===== src/rtl/mips_pkg.sv =====
// Shared MIPS definitions: opcode constants, the symbolic instruction class
// and the encoder/loader state encoding. The opcode constants are also used
// by the instruction decoder, so the two ends stay in step.
package mips_pkg;

  localparam logic [5:0] OPC_RTYPE = 6'b000000;
  localparam logic [5:0] OPC_LW    = 6'b100011;
  localparam logic [5:0] OPC_SW    = 6'b101011;
  localparam logic [5:0] OPC_BEQ   = 6'b000100;
  localparam logic [5:0] OPC_J     = 6'b000010;

  typedef enum logic [2:0] {
    CLS_RTYPE = 3'd0,
    CLS_LW    = 3'd1,
    CLS_SW    = 3'd2,
    CLS_BEQ   = 3'd3,
    CLS_J     = 3'd4
  } instr_class_e;

  typedef enum logic [1:0] {
    ST_IDLE   = 2'd0,
    ST_ACCEPT = 2'd1,
    ST_WRITE  = 2'd2,
    ST_DONE   = 2'd3
  } enc_state_e;

endpackage


===== src/rtl/mips_instr_packer.sv =====
// Combinational MIPS instruction packer.
// Ports:
//   cls                               instruction class (see instr_class_e)
//   rs, rt, rd, shamt, funct, imm,
//   target                            raw instruction fields, passed unmodified
//   word                              packed 32-bit instruction (0 when illegal)
//   illegal                           class is not encodable in this build
// Build option: MIPS_ENC_JUMP_EN enables the J class; without it class 4 is
// reported as illegal.
module mips_instr_packer
  import mips_pkg::*;
(
  input  logic [2:0]  cls,
  input  logic [4:0]  rs,
  input  logic [4:0]  rt,
  input  logic [4:0]  rd,
  input  logic [4:0]  shamt,
  input  logic [5:0]  funct,
  input  logic [15:0] imm,
  input  logic [25:0] target,
  output logic [31:0] word,
  output logic        illegal
);

`ifndef MIPS_ENC_JUMP_EN
  // The jump target has no consumer when jumps are not encodable.
  logic unused_target_s;
  assign unused_target_s = ^target;
`endif

  // Select the instruction layout from the class.
  always_comb begin
    word    = 32'h0000_0000;
    illegal = 1'b0;
    case (cls)
      CLS_RTYPE: word = {OPC_RTYPE, rs, rt, rd, shamt, funct};
      CLS_LW:    word = {OPC_LW, rs, rt, imm};
      CLS_SW:    word = {OPC_SW, rs, rt, imm};
      CLS_BEQ:   word = {OPC_BEQ, rs, rt, imm};
`ifdef MIPS_ENC_JUMP_EN
      CLS_J:     word = {OPC_J, target};
`endif
      default:   illegal = 1'b1;
    endcase
  end

endmodule


===== src/rtl/mips_instr_encoder_loader.sv =====
// MIPS instruction encoder/loader: accepts symbolic instruction requests over
// a valid/ready handshake, packs them into 32-bit words and writes them to
// consecutive instruction-memory word addresses starting at BASE_ADDR.
// Ports:
//   clk, rst          clock, synchronous active-high reset
//   start             open a load session (only in IDLE)
//   in_valid/in_ready request handshake; in_class + field inputs; in_last
//   mem_we/addr/wdata instruction-memory write port (held when mem_we=0)
//   busy, done, err   status: not idle, end-of-session pulse, sticky error
//   word_count        words written in the current session
// Build option: MIPS_ENC_JUMP_EN (see mips_instr_packer) enables the J class.
module mips_instr_encoder_loader
  import mips_pkg::*;
#(
  parameter int unsigned           ADDR_W    = 8,
  parameter logic [ADDR_W-1:0]     BASE_ADDR = {ADDR_W{1'b0}}
) (
  input  logic              clk,
  input  logic              rst,
  input  logic              start,
  input  logic              in_valid,
  output logic              in_ready,
  input  logic [2:0]        in_class,
  input  logic [4:0]        in_rs,
  input  logic [4:0]        in_rt,
  input  logic [4:0]        in_rd,
  input  logic [4:0]        in_shamt,
  input  logic [5:0]        in_funct,
  input  logic [15:0]       in_imm,
  input  logic [25:0]       in_target,
  input  logic              in_last,
  output logic              mem_we,
  output logic [ADDR_W-1:0] mem_addr,
  output logic [31:0]       mem_wdata,
  output logic              busy,
  output logic              done,
  output logic              err,
  output logic [ADDR_W:0]   word_count
);

  enc_state_e        state_r, state_nxt_s;
  logic [ADDR_W-1:0] addr_r;
  logic              full_r;
  logic              last_r;
  logic [31:0]       word_s;
  logic              illegal_s;
  logic              hs_s;
  logic              drop_s;
  logic              in_ready_nxt_s, busy_nxt_s, done_nxt_s, mem_we_nxt_s;

  mips_instr_packer u_packer (
    .cls     (in_class),
    .rs      (in_rs),
    .rt      (in_rt),
    .rd      (in_rd),
    .shamt   (in_shamt),
    .funct   (in_funct),
    .imm     (in_imm),
    .target  (in_target),
    .word    (word_s),
    .illegal (illegal_s)
  );

  // in_ready is a registered copy of "state is ACCEPT", so the handshake can
  // be qualified directly by the state.
  assign hs_s   = (state_r == ST_ACCEPT) && in_valid;
  // Once the top address has been written the memory is full; further
  // requests are dropped so the wrap never lands on BASE_ADDR again.
  assign drop_s = hs_s && (illegal_s || full_r);

  // State register.
  always_ff @(posedge clk) begin
    if (rst) begin
      state_r <= ST_IDLE;
    end else begin
      state_r <= state_nxt_s;
    end
  end

  // Next-state logic.
  always_comb begin
    state_nxt_s = state_r;
    case (state_r)
      ST_IDLE: begin
        if (start) state_nxt_s = ST_ACCEPT;
        else       state_nxt_s = ST_IDLE;
      end
      ST_ACCEPT: begin
        if (hs_s) begin
          if (drop_s) state_nxt_s = in_last ? ST_DONE : ST_ACCEPT;
          else        state_nxt_s = ST_WRITE;
        end else begin
          state_nxt_s = ST_ACCEPT;
        end
      end
      ST_WRITE: state_nxt_s = last_r ? ST_DONE : ST_ACCEPT;
      ST_DONE:  state_nxt_s = ST_IDLE;
      default:  state_nxt_s = ST_IDLE;
    endcase
  end

  // Status outputs are derived from the next state so the registered copies
  // line up with the state they describe.
  always_comb begin
    in_ready_nxt_s = (state_nxt_s == ST_ACCEPT);
    busy_nxt_s     = (state_nxt_s != ST_IDLE);
    done_nxt_s     = (state_nxt_s == ST_DONE);
    mem_we_nxt_s   = (state_nxt_s == ST_WRITE);
  end

  // Registered status outputs.
  always_ff @(posedge clk) begin
    if (rst) begin
      in_ready <= 1'b0;
      busy     <= 1'b0;
      done     <= 1'b0;
      mem_we   <= 1'b0;
    end else begin
      in_ready <= in_ready_nxt_s;
      busy     <= busy_nxt_s;
      done     <= done_nxt_s;
      mem_we   <= mem_we_nxt_s;
    end
  end

  // Session datapath: address counter, full flag, sticky error, word count
  // and the write-port registers (loaded only for accepted legal requests).
  always_ff @(posedge clk) begin
    if (rst) begin
      addr_r     <= BASE_ADDR;
      full_r     <= 1'b0;
      last_r     <= 1'b0;
      err        <= 1'b0;
      word_count <= {(ADDR_W+1){1'b0}};
      mem_addr   <= {ADDR_W{1'b0}};
      mem_wdata  <= 32'h0000_0000;
    end else if ((state_r == ST_IDLE) && start) begin
      addr_r     <= BASE_ADDR;
      full_r     <= 1'b0;
      err        <= 1'b0;
      word_count <= {(ADDR_W+1){1'b0}};
    end else if (hs_s) begin
      last_r <= in_last;
      if (drop_s) begin
        err <= 1'b1;
      end else begin
        mem_addr  <= addr_r;
        mem_wdata <= word_s;
      end
    end else if (state_r == ST_WRITE) begin
      addr_r     <= addr_r + ADDR_W'(1);
      word_count <= word_count + (ADDR_W+1)'(1);
      if (addr_r == {ADDR_W{1'b1}}) full_r <= 1'b1;
    end
  end

endmodule


===== config.mk =====
export PLATFORM = ihp-sg13g2
export DESIGN_NAME = mips_instr_encoder_loader
export DESIGN_NICKNAME = d
export VERILOG_FILES = /design/src/rtl/mips_pkg.sv /design/src/rtl/mips_instr_packer.sv /design/src/rtl/mips_instr_encoder_loader.sv
export SDC_FILE = /design/constraint.sdc
export NUM_CORES = 1
export LEC_CHECK = 0
export BUFFER_PORTS_ARGS = -buffer_cell sg13g2_buf_2
export CAP_MARGIN = 15
export CORE_UTILIZATION = 46
export CTS_CLUSTER_DIAMETER = 80
export DETAILED_ROUTE_END_ITERATION = 7
export PLACE_DENSITY = 0.82
export SLEW_MARGIN = 20
export SYNTH_ARGS = -nofsm -noshare
export SYNTH_HDL_FRONTEND = slang
export SYNTH_SLANG_ARGS = --single-unit

===== constraint.sdc =====
create_clock -name clk -period 0.95 [get_ports clk]
set_input_delay 0.285 -clock clk [delete_from_list [all_inputs] [get_ports clk]]
set_output_delay 0.285 -clock clk [all_outputs]
set_load 0.01 [all_outputs]

# ---- Word-level counts from Yosys, hierarchy flattened
# Cells that the tools add are included.
dict set report classes {
  n_addsub 2
  mul 0
  div 0
  order_cmp 0
  n_eq_ne 10
  shifts 0
  mux 8
  bitwise_logic 3
  reduce_logical 14
}
# op count
set ops {}
lappend ops {{$pmux W32 S4} 1}
lappend ops {{$add A9 B1 Y9 const B} 1}
lappend ops {{$add A8 B1 Y8 const B} 1}
lappend ops {{$eq A2 B2 Y1 const B} 4}
lappend ops {{$eq A8 B8 Y1 const B} 1}
lappend ops {{$mux W2} 4}
lappend ops {{$pmux W2 S4} 1}
lappend ops {{$eq A3 B2 Y1 const B} 2}
lappend ops {{$reduce_and A2 Y1} 3}
lappend ops {{$reduce_and A3 Y1} 2}
lappend ops {{$eq A2 B1 Y1 const B} 2}
lappend ops {{$reduce_or A4 Y1} 1}
lappend ops {{$eq A3 B1 Y1 const B} 1}
lappend ops {{$logic_and A1 B1 Y1} 3}
lappend ops {{$logic_not A3 Y1} 1}
lappend ops {{$not A1 Y1} 3}
lappend ops {{$logic_not A2 Y1} 1}
lappend ops {{$mux W1} 2}
lappend ops {{$reduce_bool A2 Y1} 1}
lappend ops {{$reduce_or A2 Y1} 1}
lappend ops {{$logic_or A1 B1 Y1} 1}
dict set report word_totals {
  ff_bits 66
  latchBits 0
  ram_bits 0
  romBits 0
  in_bits 76
  out_inout_bits 54
  wordCells 49
  mem_count 0
}

# ---- Logic depth before layout (Yosys ltp)
# Gate-level depths: netlist (run 1).
dict set report depth {
  ltp_word 9
  depth_mapped 7
  ltp_nobuf 4
}

# ---- Cells and area by module
# Synthesis (run 1) repeated with hierarchy kept, for this count alone.
dict set report hier_totals {
  cells_unflattened 374
  hier_area_um2 6560.9
}
# module instances cells_per_inst area_each_um2
set modules_own_cells {}
lappend modules_own_cells {mips_instr_encoder_loader 1 298 5706.3}
lappend modules_own_cells {mips_instr_packer 1 76 854.6}

# ---- Worst setup path after synthesis (run 1)
# Ideal clock, no wire load.
dict set report synth_path {
  kind {input to register}
  startpoint {input in_class[0]}
  endpoint {register mem_wdata[10]}
  setup_ps 131
  t_arrival_ps 888
  required_ps 819
  setup_slack_ps -69
  stages 5
  path_buffers 1
  cell_sequence {nor2_2 > buf_2 > mux2_1 > nor2_1 > nor3_2}
}
dict set report synth_via {
  elab_chain_len 7
  word_cells_on_any_way 11
  cone_classes {3 x eq/ne; 2 x mux; 1 x bitwise; 5 x reduce/logical}
}
# item line_no
set synth_rtl {}
lappend synth_rtl {{start, declared} mips_instr_encoder_loader.sv:23} ;# input logic [2:0] in_class,
lappend synth_rtl {{$eq A3 B1 Y1, or another cell as far along} mips_instr_packer.sv:35} ;# case (cls)
lappend synth_rtl {{$reduce_or A4 Y1 (no source line)} -}
lappend synth_rtl {{$mux W1} mips_instr_packer.sv:35}
lappend synth_rtl {{$logic_or A1 B1 Y1} mips_instr_encoder_loader.sv:69} ;# assign drop_s = hs_s && (illegal_s || full_r);
lappend synth_rtl {{$logic_and A1 B1 Y1} mips_instr_encoder_loader.sv:69}
lappend synth_rtl {{$not A1 Y1 (no source line)} -}
lappend synth_rtl {{$reduce_and A3 Y1 (no source line)} -}
lappend synth_rtl {{end signal, assigned} mips_instr_encoder_loader.sv:148} ;# mem_wdata <= word_s;
lappend synth_rtl {{end, declared} mips_instr_encoder_loader.sv:34} ;# output logic [31:0] mem_wdata,
# Parallel ways exist; a longest one is shown, timed or not.
# A chain may end at the register's enable or synchronous reset.

# ---- Final worst setup path (run 1)
dict set report layout_path {
  startpoint {register word_count[3]}
  endpoint {output word_count[3]}
}
# item line_no
set layout_lines {}
lappend layout_lines {{start, declared} mips_instr_encoder_loader.sv:38} ;# output logic [ADDR_W:0] word_count
lappend layout_lines {{start signal, assigned} mips_instr_encoder_loader.sv:134} ;# word_count <= {(ADDR_W+1){1'b0}};
lappend layout_lines {{start signal, assigned} mips_instr_encoder_loader.sv:141} ;# word_count <= {(ADDR_W+1){1'b0}};
lappend layout_lines {{start signal, assigned} mips_instr_encoder_loader.sv:152} ;# word_count <= word_count + (ADDR_W+1)'(1);
# No word-level cell between the ends.

==> results.py, run 1 <==
metrics = {
    "critical_path": {
        "r2r-end": "addr_r[3]",
        "critical_path_required_ns": 0.66,
        "worst_path_max_delay_cell": "dfrbpq_1",
        "critPathTopFamily": "flip-flops",
        "worstReg2RegStart": "state_r[1]",
        "critPathMaxFanout": 2,
        "r2r_setup_slack_ns": 0,
        "end_kind": "output pin",
        "cp-start-kind": "flip-flop",
        "cp_num_buf_inv": 2,
        "reg2regPathDepth": 5,
        "critPathKind": "flip-flop to output pin",
        "path_cells": "buf_2, buf_8",
        "crit_path_max_incr_delay_ns": 0.18,
        "cp.arrival_ns": 0.67,
    },
    "final_layout": {
        "drive_above_1_share_pct": 54.3,
        "nets": 618,
        "fillers": 550,
        "syn_to_final_growth_pct": 51.5,
        "final_core_util_pct": 71.4,
        "diodes": 0,
    },
    "global_route": {
        "grt_pass1_vias": 2846,
        "grt_max_degree": 17,
        "overflow": 0,
        "grt_pass1_wl_um": 18600,
        "antenna_found_initial": 0,
        "grt_usage_pct": 7.80,
    },
    "logic_synthesis": {
        "ys_seq_area_share_pct": 53.9,
        "synth_top_area_share_pct": 53.9,
        "yosysWarnings": 1,
        "synth_seq_cells": 63,
        "synthCells": 308,
        "synthSimpleGateAreaFrac_pct": 25.1,
        "ys_types": 30,
        "synthTopCellsByArea": "dfrbpq_1, nor2_1, mux2_1",
        "synth_comb_area_leader": "simple AND/OR/NAND/NOR gates",
        "synth_mux_area_share_pct": 5.07,
        "synth_xor_area_share_pct": 4.31,
        "synth_flop_cell": "dfrbpq_1",
        "netlist_top_cells_count": "dfrbpq_1, nor2_1, nand2_1, a21oi_2, nand2_2",
        "synth.most_common_cell": "dfrbpq_1",
        "synth_top_area_cell": "dfrbpq_1",
        "synth_area_per_cell_um2": 18.6,
        "synth-compound-area-share_pct": 6.53,
        "syn_area_um2": 5730,
    },
    "floorplan": {
        "rows": 29,
        "core_um2": 12200,
        "ioPinCount": 130,
        "die_w_um": 147,
        "die_h_um": 147,
        "tap_cells": 0,
        "initial_core_util_pct": 47.1,
        "floorplan.die_area_um2": 21500,
    },
    "route": {
        "ant_nets": 0,
        "drc": 0,
        "wire_per_inst_um": 22.5,
        "wl_um": 12200,
        "drtPass1Iterations": 4,
        "drtIter0Drc": 101,
        "via_per_inst": 4.84,
        "vias": 2616,
    },
    "timing": {
        "drv_slew": 0,
        "worst_pin_slew_ns": 0.188,
        "fin_crit_sh_pct": 101,
        "setup_viol": 5,
        "rsz0062_at_grt": "true",
        "min_period_ns": 0.956,
        "fmax_mhz": 1050,
        "fin_skew_ns": 0.00293,
        "slew_headroom_pct": 92.5,
        "drv_fanout": 1,
        "final_hold_viol_count": 0,
        "fin_ws_ns": -0.00648,
    },
    "status": {
        "outcome": "complete, but fails checks",
        "violations": "max-fanout violations, negative setup slack",
    },
    "hold_path": {
        "hold_path_class": "input pin to flip-flop",
        "worstHoldStart": "in_rt[2]",
        "whs_endpoint": "mem_wdata[18]",
        "holdPathStages": 3,
    },
    "power": {
        "powerDensity_nw_per_um2": 717,
        "leakagePower_nw": 294,
        "ir_drop_mv": 8.82,
    },
    "cts": {
        "clock-root-buffer": "buf_4",
        "numCtsBuffers": 17,
        "clockBufferDepth": 2,
        "cts.clk_slew.worst_paths_ns": 0.03,
        "clock_sinks": 63,
        "holdBufCountCts": 0,
        "cts_tree": "built",
        "insertion_delay_ns": 0.33,
        "h-tree-depth": 4,
    },
    "placement": {
        "io_buffers": 102,
        "pre_cts_slack_ns": -0.171,
        "place_hpwl_um": 9390,
        "gp_congestion": 0.500,
    },
    "flow_run": {
        "max_cap_viol_count": 0,
    },
}
-- worst max-delay path by stage --
stage / endpoint / cells after the start / slack (ns) / from
after detailed placement: mem_wdata[1] / 7 / -0.17 / in_valid
after CTS: word_count[0] / 2 / -0.03 / word_count[0]
after global placement: mem_wdata[8] / 7 / -0.11 / in_valid
final: word_count[3] / 2 / -0.006 / word_count[3]
after global routing: word_count[8] / 6 / -0.10 / word_count[0]
after floorplan: mem_addr[2] / 6 / -0.04 / in_valid
-- cells by family (layout without fill, tap and decap cells) --
kind of cell	after synthesis	after routing
and+or+nand+nor	153	153
AOI/OAI and AO/OA	30	30
DFF	63	63
other	2	64
buffers and inverters	27	198
xor gates and xnor gates	17	17
muxes	16	16
-- power breakdown --
group / total (mW) / switching (mW) / internal, mW
Clock: 1.99 / 0.718 / 1.27
Sequential: 3.71 / 0.0244 / 3.68
Combinational: 0.523 / 0.250 / 0.273
Total: 6.22 / 0.992 / 5.22
-- state kept, by name (all words and copies together), names as in the netlist, 2 cells and up --
signal and count:
word_count 9, addr_r 8, mem_wdata 29, mem_addr 8, state_r 2
-- repair_timing --
action                     in CTS  in global routing
pin swaps                      24                 25
setup buffers                   6                 13
cloned                          0                  0
gates resized for setup        42                 51
setup endpoints to repair      54                 89
-- metal layers --
metal / wire, µm / part of all wire (%) / GRT usage [%] / vias up
Metal1: - / - / - / 1468
Metal5: 7 / 0.058 / 0 / -
Metal2: 7310 / 60 / 21.5 / 1123
Metal3: 4690 / 39 / 11.0 / 23
Metal4: 160 / 1.3 / 0 / 2
-- final cells by class --
cell class	count	area [µm²]	share of cell area (%)
Sequential cell	63	3140	36.2
Multi-Input combinational cell	216	2560	29.5
Inverter	7	38.1	0.439
Tie cell	64	464	5.36
Clock buffer	17	392	4.52
Timing Repair Buffer	173	2070	23.9
Clock inverter	1	5.44	0.0628
-- per-stage QoR --
stage	instance area, µm²	instances	power (mW)	hold WS (ns)	setup TNS (ns)
2_1_floorplan	6290	370	3.98	0.277	-1.07
3_3_place_gp	7540	505	4.16	0.281	-3.72
3_5_place_dp	7540	505	4.17	0.288	-5.98
4_1_cts	8310	528	6.23	0.109	-0.395
5_1_grt	8670	541	6.45	0.0926	-2.80
6_report	8670	541	6.22	0.125	-0.0155
-- layout by cell type (no fill, tap or decap), types with 7 or more instances in the layout --
cell type | Yosys | layout
a21oi_1 | 9 | 7
a21oi_2 | 18 | 20
buf_1 | 10 | 34
buf_16 | 0 | 7
buf_2 | 3 | 105
buf_4 | 3 | 10
buf_8 | 4 | 34
dfrbpq_1 | 63 | 34
dfrbpq_2 | 0 | 29
inv_1 | 7 | 8
mux2_1 | 16 | 16
nand2_1 | 31 | 24
nand2_2 | 18 | 25
nor2_1 | 47 | 24
nor2_2 | 14 | 37
nor3_2 | 12 | 17
tiehi | 1 | 63
xnor2_1 | 10 | 10
xor2_1 | 7 | 7
-- worst register-to-register path, stage delays in order, from the launching register on --
cell and delay, ns:
dfrbpq_2 0.20, nor2b_1 0.16, buf_2 0.11, nand4_1 0.15, xor2_1 0.14, nor2_1 0.07
Note: power is estimated with default switching activity, not from simulation.
==> run 2: changes to the inputs <==
--- a/config.mk
+++ b/config.mk
@@ -10,7 +10,7 @@
 export CORE_UTILIZATION = 46
 export CTS_CLUSTER_DIAMETER = 80
 export DETAILED_ROUTE_END_ITERATION = 7
-export PLACE_DENSITY = 0.82
+export PLACE_DENSITY = 0.87
 export SLEW_MARGIN = 20
 export SYNTH_ARGS = -nofsm -noshare
 export SYNTH_HDL_FRONTEND = slang
==> run 2 against run 1 <==
The run still ends with max-fanout violations, negative setup slack unresolved. Die area stayed put. Combinational power about the same. Design area fell by 0.63%. Via count up 3.1%. Sequential share of layout area up 0.25 points. Flip-flop and latch count unchanged. Cell count shrank 0.18%. First-iteration DRC count increased by 23%.
==> results.py, run 2 (synthesis results as in run 1) <==
metrics = {
    "status": {
        "outcome": "complete, but fails checks",
        "violations": "max-fanout violations, negative setup slack",
    },
    "floorplan": {
        "die_w_um": 147,
        "rows": 29,
        "ioPinCount": 130,
        "initial_core_util_pct": 47.1,
        "floorplan.die_area_um2": 21500,
        "tap_cells": 0,
        "core_um2": 12200,
        "die_h_um": 147,
    },
    "route": {
        "vias": 2698,
        "wire_per_inst_um": 23.4,
        "wl_um": 12600,
        "drc": 0,
        "metal3_length_um": 4890,
        "drtPass1Iterations": 4,
        "ant_nets": 0,
        "via_per_inst": 5.00,
        "metal4WireLength_um": 107,
        "drtIter0Drc": 124,
        "metal2_length_um": 7630,
    },
    "critical_path": {
        "cp.arrival_ns": 1.18,
        "r2r_setup_slack_ns": -0.03,
        "worstReg2RegStart": "state_r[0]",
        "critical_path_required_ns": 1.16,
        "reg2regPathDepth": 6,
        "r2r-end": "word_count[3]",
        "cp-start-kind": "flip-flop",
        "cp-endpoint": "word_count[3]",
        "critPathKind": "flip-flop to flip-flop",
        "critPathMaxFanout": 7,
        "crit_start": "state_r[0]",
        "end_kind": "flip-flop",
    },
    "cts": {
        "cts_tree": "built",
        "clock_sinks": 63,
        "clock-root-buffer": "buf_4",
        "insertion_delay_ns": 0.34,
        "cts.clk_slew.worst_paths_ns": 0.03,
        "h-tree-depth": 4,
        "numCtsBuffers": 17,
        "clockBufferDepth": 2,
    },
    "final_layout": {
        "syn_to_final_growth_pct": 50.5,
        "largest_reg_flops": 29,
        "regMostFlops": "mem_wdata",
        "diodes": 0,
        "top_regs": "mem_wdata: 29 flops, word_count: 9 flops",
        "nets": 617,
        "fillers": 554,
        "drive_above_1_share_pct": 53.7,
        "final_core_util_pct": 70.9,
        "layout_common_cells": "buf_2, tiehi, buf_8",
        "final_common_cell": "buf_2",
    },
    "timing": {
        "min_period_ns": 0.975,
        "drv_slew": 0,
        "fmax_mhz": 1030,
        "final_hold_viol_count": 0,
        "slew_headroom_pct": 92.2,
        "fin_ws_ns": -0.0253,
        "rsz0062_at_grt": "true",
        "worst_pin_slew_ns": 0.195,
        "setup_viol": 6,
        "fin_crit_sh_pct": 103,
        "fin_skew_ns": 0.00401,
        "drv_fanout": 1,
        "setup_tns_ns": -0.0733,
    },
    "global_route": {
        "grt_pass1_vias": 2746,
        "grt_pass1_wl_um": 18200,
        "overflow": 0,
        "grt_max_degree": 17,
        "antenna_found_initial": 0,
        "grt_usage_pct": 7.75,
    },
    "power": {
        "power_frac_seq_pct": 59.3,
        "power_frac_clock_pct": 32.3,
        "leakagePower_nw": 292,
        "p_sw_share_pct": 16.4,
        "pwr-share-comb_pct": 8.4,
        "powerDensity_nw_per_um2": 725,
        "intPower_mw": 5.22,
        "ir_drop_mv": 10.1,
        "switching_power_mw": 1.03,
    },
    "placement": {
        "place_hpwl_um": 9220,
        "io_buffers": 102,
        "gp_congestion": 0.505,
    },
    "flow_run": {
        "max_cap_viol_count": 0,
    },
    "hold_path": {
        "hold_path_class": "input pin to flip-flop",
    },
}
## run 2: cell count changes in the layout (fill, tap and decap cells not counted), moves of 2 or more
cell,previous run,this run
nor2_2,37,35
nor4_1,0,2
nor2_1,24,26
buf_4,10,5
buf_1,34,36
buf_8,34,37
nor4_2,5,3
## run 2: repair_timing
action                                 CTS  global route
pin swaps                                7            27
endpoints found under the hold margin    0             0
setup buffers                            4            21
hold buffers                             0             0
gates resized for setup                 22            66
setup endpoints to repair               51            89
## run 2: per-layer routing
| layer | track usage (%) | share of wire [%] |
|---|---|---|
| Metal2 | 21.2 | 60 |
| Metal3 | 11.1 | 39 |
| Metal4 | 0 | 0.85 |
| Metal5 | 0 | 0 |
## run 2: power by group through the flow
stage / sequential (mW) / combinational [mW] / clock, mW
after floorplan: 3.73 / 0.241 / 0
after global placement: 3.72 / 0.432 / 0
after detailed placement: 3.72 / 0.444 / 0
after CTS: 3.69 / 0.461 / 2.05
after global routing: 3.71 / 0.569 / 2.18
final: 3.70 / 0.525 / 2.02
## run 2: through the flow
stage	instance area (µm²)	hold WS [ns]	setup slack [ns]	cells	total power [mW]
after floorplan	6290	0.277	-0.0448	370	3.98
after global placement	7480	0.280	-0.190	499	4.15
after detailed placement	7480	0.291	-0.200	499	4.17
after CTS	8010	0.100	-0.0318	519	6.20
after global routing	8620	0.0782	-0.0803	540	6.46
final	8620	0.111	-0.0253	540	6.25
## run 2: how the worst min path moves through the flow
stage	startpoint	endpoint	slack, ns	cells past startpoint
2_1_floorplan	last_r	last_r	0.28	2
3_3_place_gp	mem_wdata[28]	mem_wdata[28]	0.28	2
3_5_place_dp	mem_wdata[28]	mem_wdata[28]	0.29	2
4_1_cts	in_rs[4]	mem_wdata[25]	0.10	3
5_1_grt	in_rs[2]	mem_wdata[23]	0.08	3
6_report	rst	last_r	0.11	2
## run 2: worst max-delay path: stages (launching register included)
cell and delay [ns]:
dfrbpq_2 0.20, buf_2 0.08, nor2b_2 0.08, buf_2 0.14
nand4_1 0.14, xor2_1 0.14, nor2_1 0.07
## run 2: area by class of cell
class	count	area (µm²)	area share (%)
sequential	63	3140	36.4
multi-input combinational	216	2540	29.5
timing repair buffer	172	2040	23.7
tie	64	464	5.39
clock buffer	17	392	4.55
inverter	7	38.1	0.442
clock inverter	1	5.44	0.0632
==> run 3: changes to the inputs <==
--- a/config.mk
+++ b/config.mk
@@ -15,3 +15,4 @@
 export SYNTH_ARGS = -nofsm -noshare
 export SYNTH_HDL_FRONTEND = slang
 export SYNTH_SLANG_ARGS = --single-unit
+export TNS_END_PERCENT = 10
==> run 3 against run 2 <==
The run still ends with max-fanout violations, negative setup slack unresolved. Critical path depth is 1 higher. Utilization fell by 3.3 points. Global-route usage decreased by 0.056 points. Sequential power about the same. Critical path type unchanged. Largest cell class unchanged.
==> results.py, run 3 (synthesis results as in run 1) <==
metrics = {
    "final_layout": {
        "largest_reg_flops": 29,
        "drive_above_1_share_pct": 48.0,
        "final_common_cell": "buf_2",
        "post-route-cell-area_um2": 8220,
        "finalNonFillerCells": 529,
        "diodes": 0,
        "fillers": 571,
        "layout_common_cells": "buf_2, tiehi, dfrbpq_1",
        "syn_to_final_growth_pct": 43.5,
        "nets": 606,
        "top_regs": "mem_wdata: 29 flops, word_count: 9 flops",
        "regMostFlops": "mem_wdata",
    },
    "floorplan": {
        "core_um2": 12200,
        "initial_core_util_pct": 47.1,
        "rows": 29,
        "die_w_um": 147,
        "die_h_um": 147,
        "ioPinCount": 130,
        "floorplan.die_area_um2": 21500,
        "tap_cells": 0,
    },
    "power": {
        "p_sw_share_pct": 15.7,
        "switching_power_mw": 0.964,
        "pwr-share-comb_pct": 7.7,
        "leakagePower_nw": 309,
        "power_frac_clock_pct": 32.1,
        "intPower_mw": 5.19,
        "powerDensity_nw_per_um2": 749,
        "total_power_mw": 6.15,
        "power_frac_seq_pct": 60.2,
        "ir_drop_mv": 8.48,
    },
    "placement": {
        "dpl_cell_area_um2": 7460,
        "io_buffers": 102,
        "place_inst": 497,
        "place_hpwl_um": 9270,
        "gp_congestion": 0.520,
    },
    "cts": {
        "cts.clk_slew.worst_paths_ns": 0.03,
        "clock_sinks": 63,
        "h-tree-depth": 4,
        "clockBufferDepth": 2,
        "numCtsBuffers": 17,
        "insertion_delay_ns": 0.33,
        "clock-root-buffer": "buf_4",
        "holdBufCountCts": 0,
        "cts_tree": "built",
    },
    "timing": {
        "setup_viol": 25,
        "fin_skew_ns": 0.00224,
        "drv_slew": 0,
        "slew_headroom_pct": 92.4,
        "final_hold_viol_count": 0,
        "min_period_ns": 0.977,
        "rsz0062_at_grt": "true",
        "drv_fanout": 1,
        "fmax_mhz": 1020,
        "setup_tns_ns": -0.255,
        "fin_crit_sh_pct": 103,
        "fin_ws_ns": -0.0266,
        "worst_pin_slew_ns": 0.190,
        "holdWs_ns": 0.126,
    },
    "critical_path": {
        "critPathMaxFanout": 8,
        "end_kind": "flip-flop",
        "path_cells": "nand3b_1, buf_2, nor2_2, buf_8, buf_8, nor2_1, nor3_1",
        "r2r_setup_slack_ns": -0.03,
        "cp.arrival_ns": 1.18,
        "worstReg2RegStart": "state_r[1]",
        "reg2regPathDepth": 7,
        "critical_path_required_ns": 1.15,
        "crit_path_max_incr_delay_ns": 0.19,
        "cp_common_cell": "buf_8",
        "worst_path_max_delay_cell": "dfrbpq_2",
        "cp-start-kind": "flip-flop",
        "r2r-end": "mem_wdata[3]",
        "critPathKind": "flip-flop to flip-flop",
    },
    "route": {
        "wl_um": 12000,
        "wire_per_inst_um": 22.6,
        "drtPass1Iterations": 4,
        "drc": 0,
        "via_per_inst": 5.00,
        "ant_nets": 0,
        "vias": 2643,
        "drtIter0Drc": 134,
    },
    "global_route": {
        "overflow": 0,
        "grt_pass1_vias": 2841,
        "grt_usage_pct": 7.70,
        "grt_pass1_wl_um": 18500,
        "antenna_found_initial": 0,
        "grt_max_degree": 17,
    },
    "hold_path": {
        "worstHoldStart": "in_rs[1]",
        "hold_path_class": "input pin to flip-flop",
        "whs_endpoint": "mem_wdata[22]",
        "holdPathStages": 3,
    },
    "status": {
        "outcome": "complete, but fails checks",
        "violations": "max-fanout violations, negative setup slack",
    },
    "flow_run": {
        "max_cap_viol_count": 0,
    },
}
run 3: worst max-delay path: cells and delay by family (launching register included):
kind | cells | cell delay, ns
simple gates | 4 | 0.35
buf+inv | 3 | 0.31
flops | 1 | 0.19
run 3: routing by layer:
layer / up-vias / wire (µm) / GRT usage, %
Metal1: 1441 / - / -
Metal2: 1164 / 7110 / 21.3
Metal3: 38 / 4620 / 10.8
Metal4: 0 / 232 / 0
Metal5: - / 0 / 0
run 3: worst max path at each step:
stage               slack [ns]           from             to
finish                   -0.03     state_r[1]   mem_wdata[3]
global route             -0.08     state_r[1]      addr_r[3]
CTS                      -0.03  word_count[4]  word_count[4]
detailed placement       -0.19       in_valid  mem_wdata[23]
global placement         -0.18       in_valid  mem_wdata[25]
floorplan                -0.05       in_valid    mem_addr[2]
run 3: per-stage QoR:
step,setup WS [ns],utilization (%)
floorplan,-0.0452,-
global placement,-0.182,61.4
detailed placement,-0.195,61.4
CTS,-0.0253,65.8
global route,-0.0846,67.6
finish,-0.0266,67.6
run 3: timing repair:
| item | CTS | global route |
|---|---|---|
| pin swaps | 24 | 14 |
| setup buffers | 6 | 8 |
| endpoints found under the setup margin | 59 | 72 |
| gates resized for setup | 18 | 33 |
run 3: power by group through the flow:
stage	sequential, mW	clock [mW]	combinational [mW]
floorplan	3.73	0	0.231
CTS	3.69	2.02	0.459
global placement	3.72	0	0.435
finish	3.70	1.98	0.475
global route	3.70	2.13	0.519
detailed placement	3.73	0	0.446
run 3: layout make-up:
class / instances / area, µm² / share of cell area (%)
sequential: 63 / 3120 / 38.0
tie: 64 / 464 / 5.65
multi-input combinational: 216 / 2470 / 30.0
inverter: 7 / 38.1 / 0.464
clock inverter: 1 / 5.44 / 0.0662
timing repair buffer: 161 / 1730 / 21.0
clock buffer: 17 / 392 / 4.77
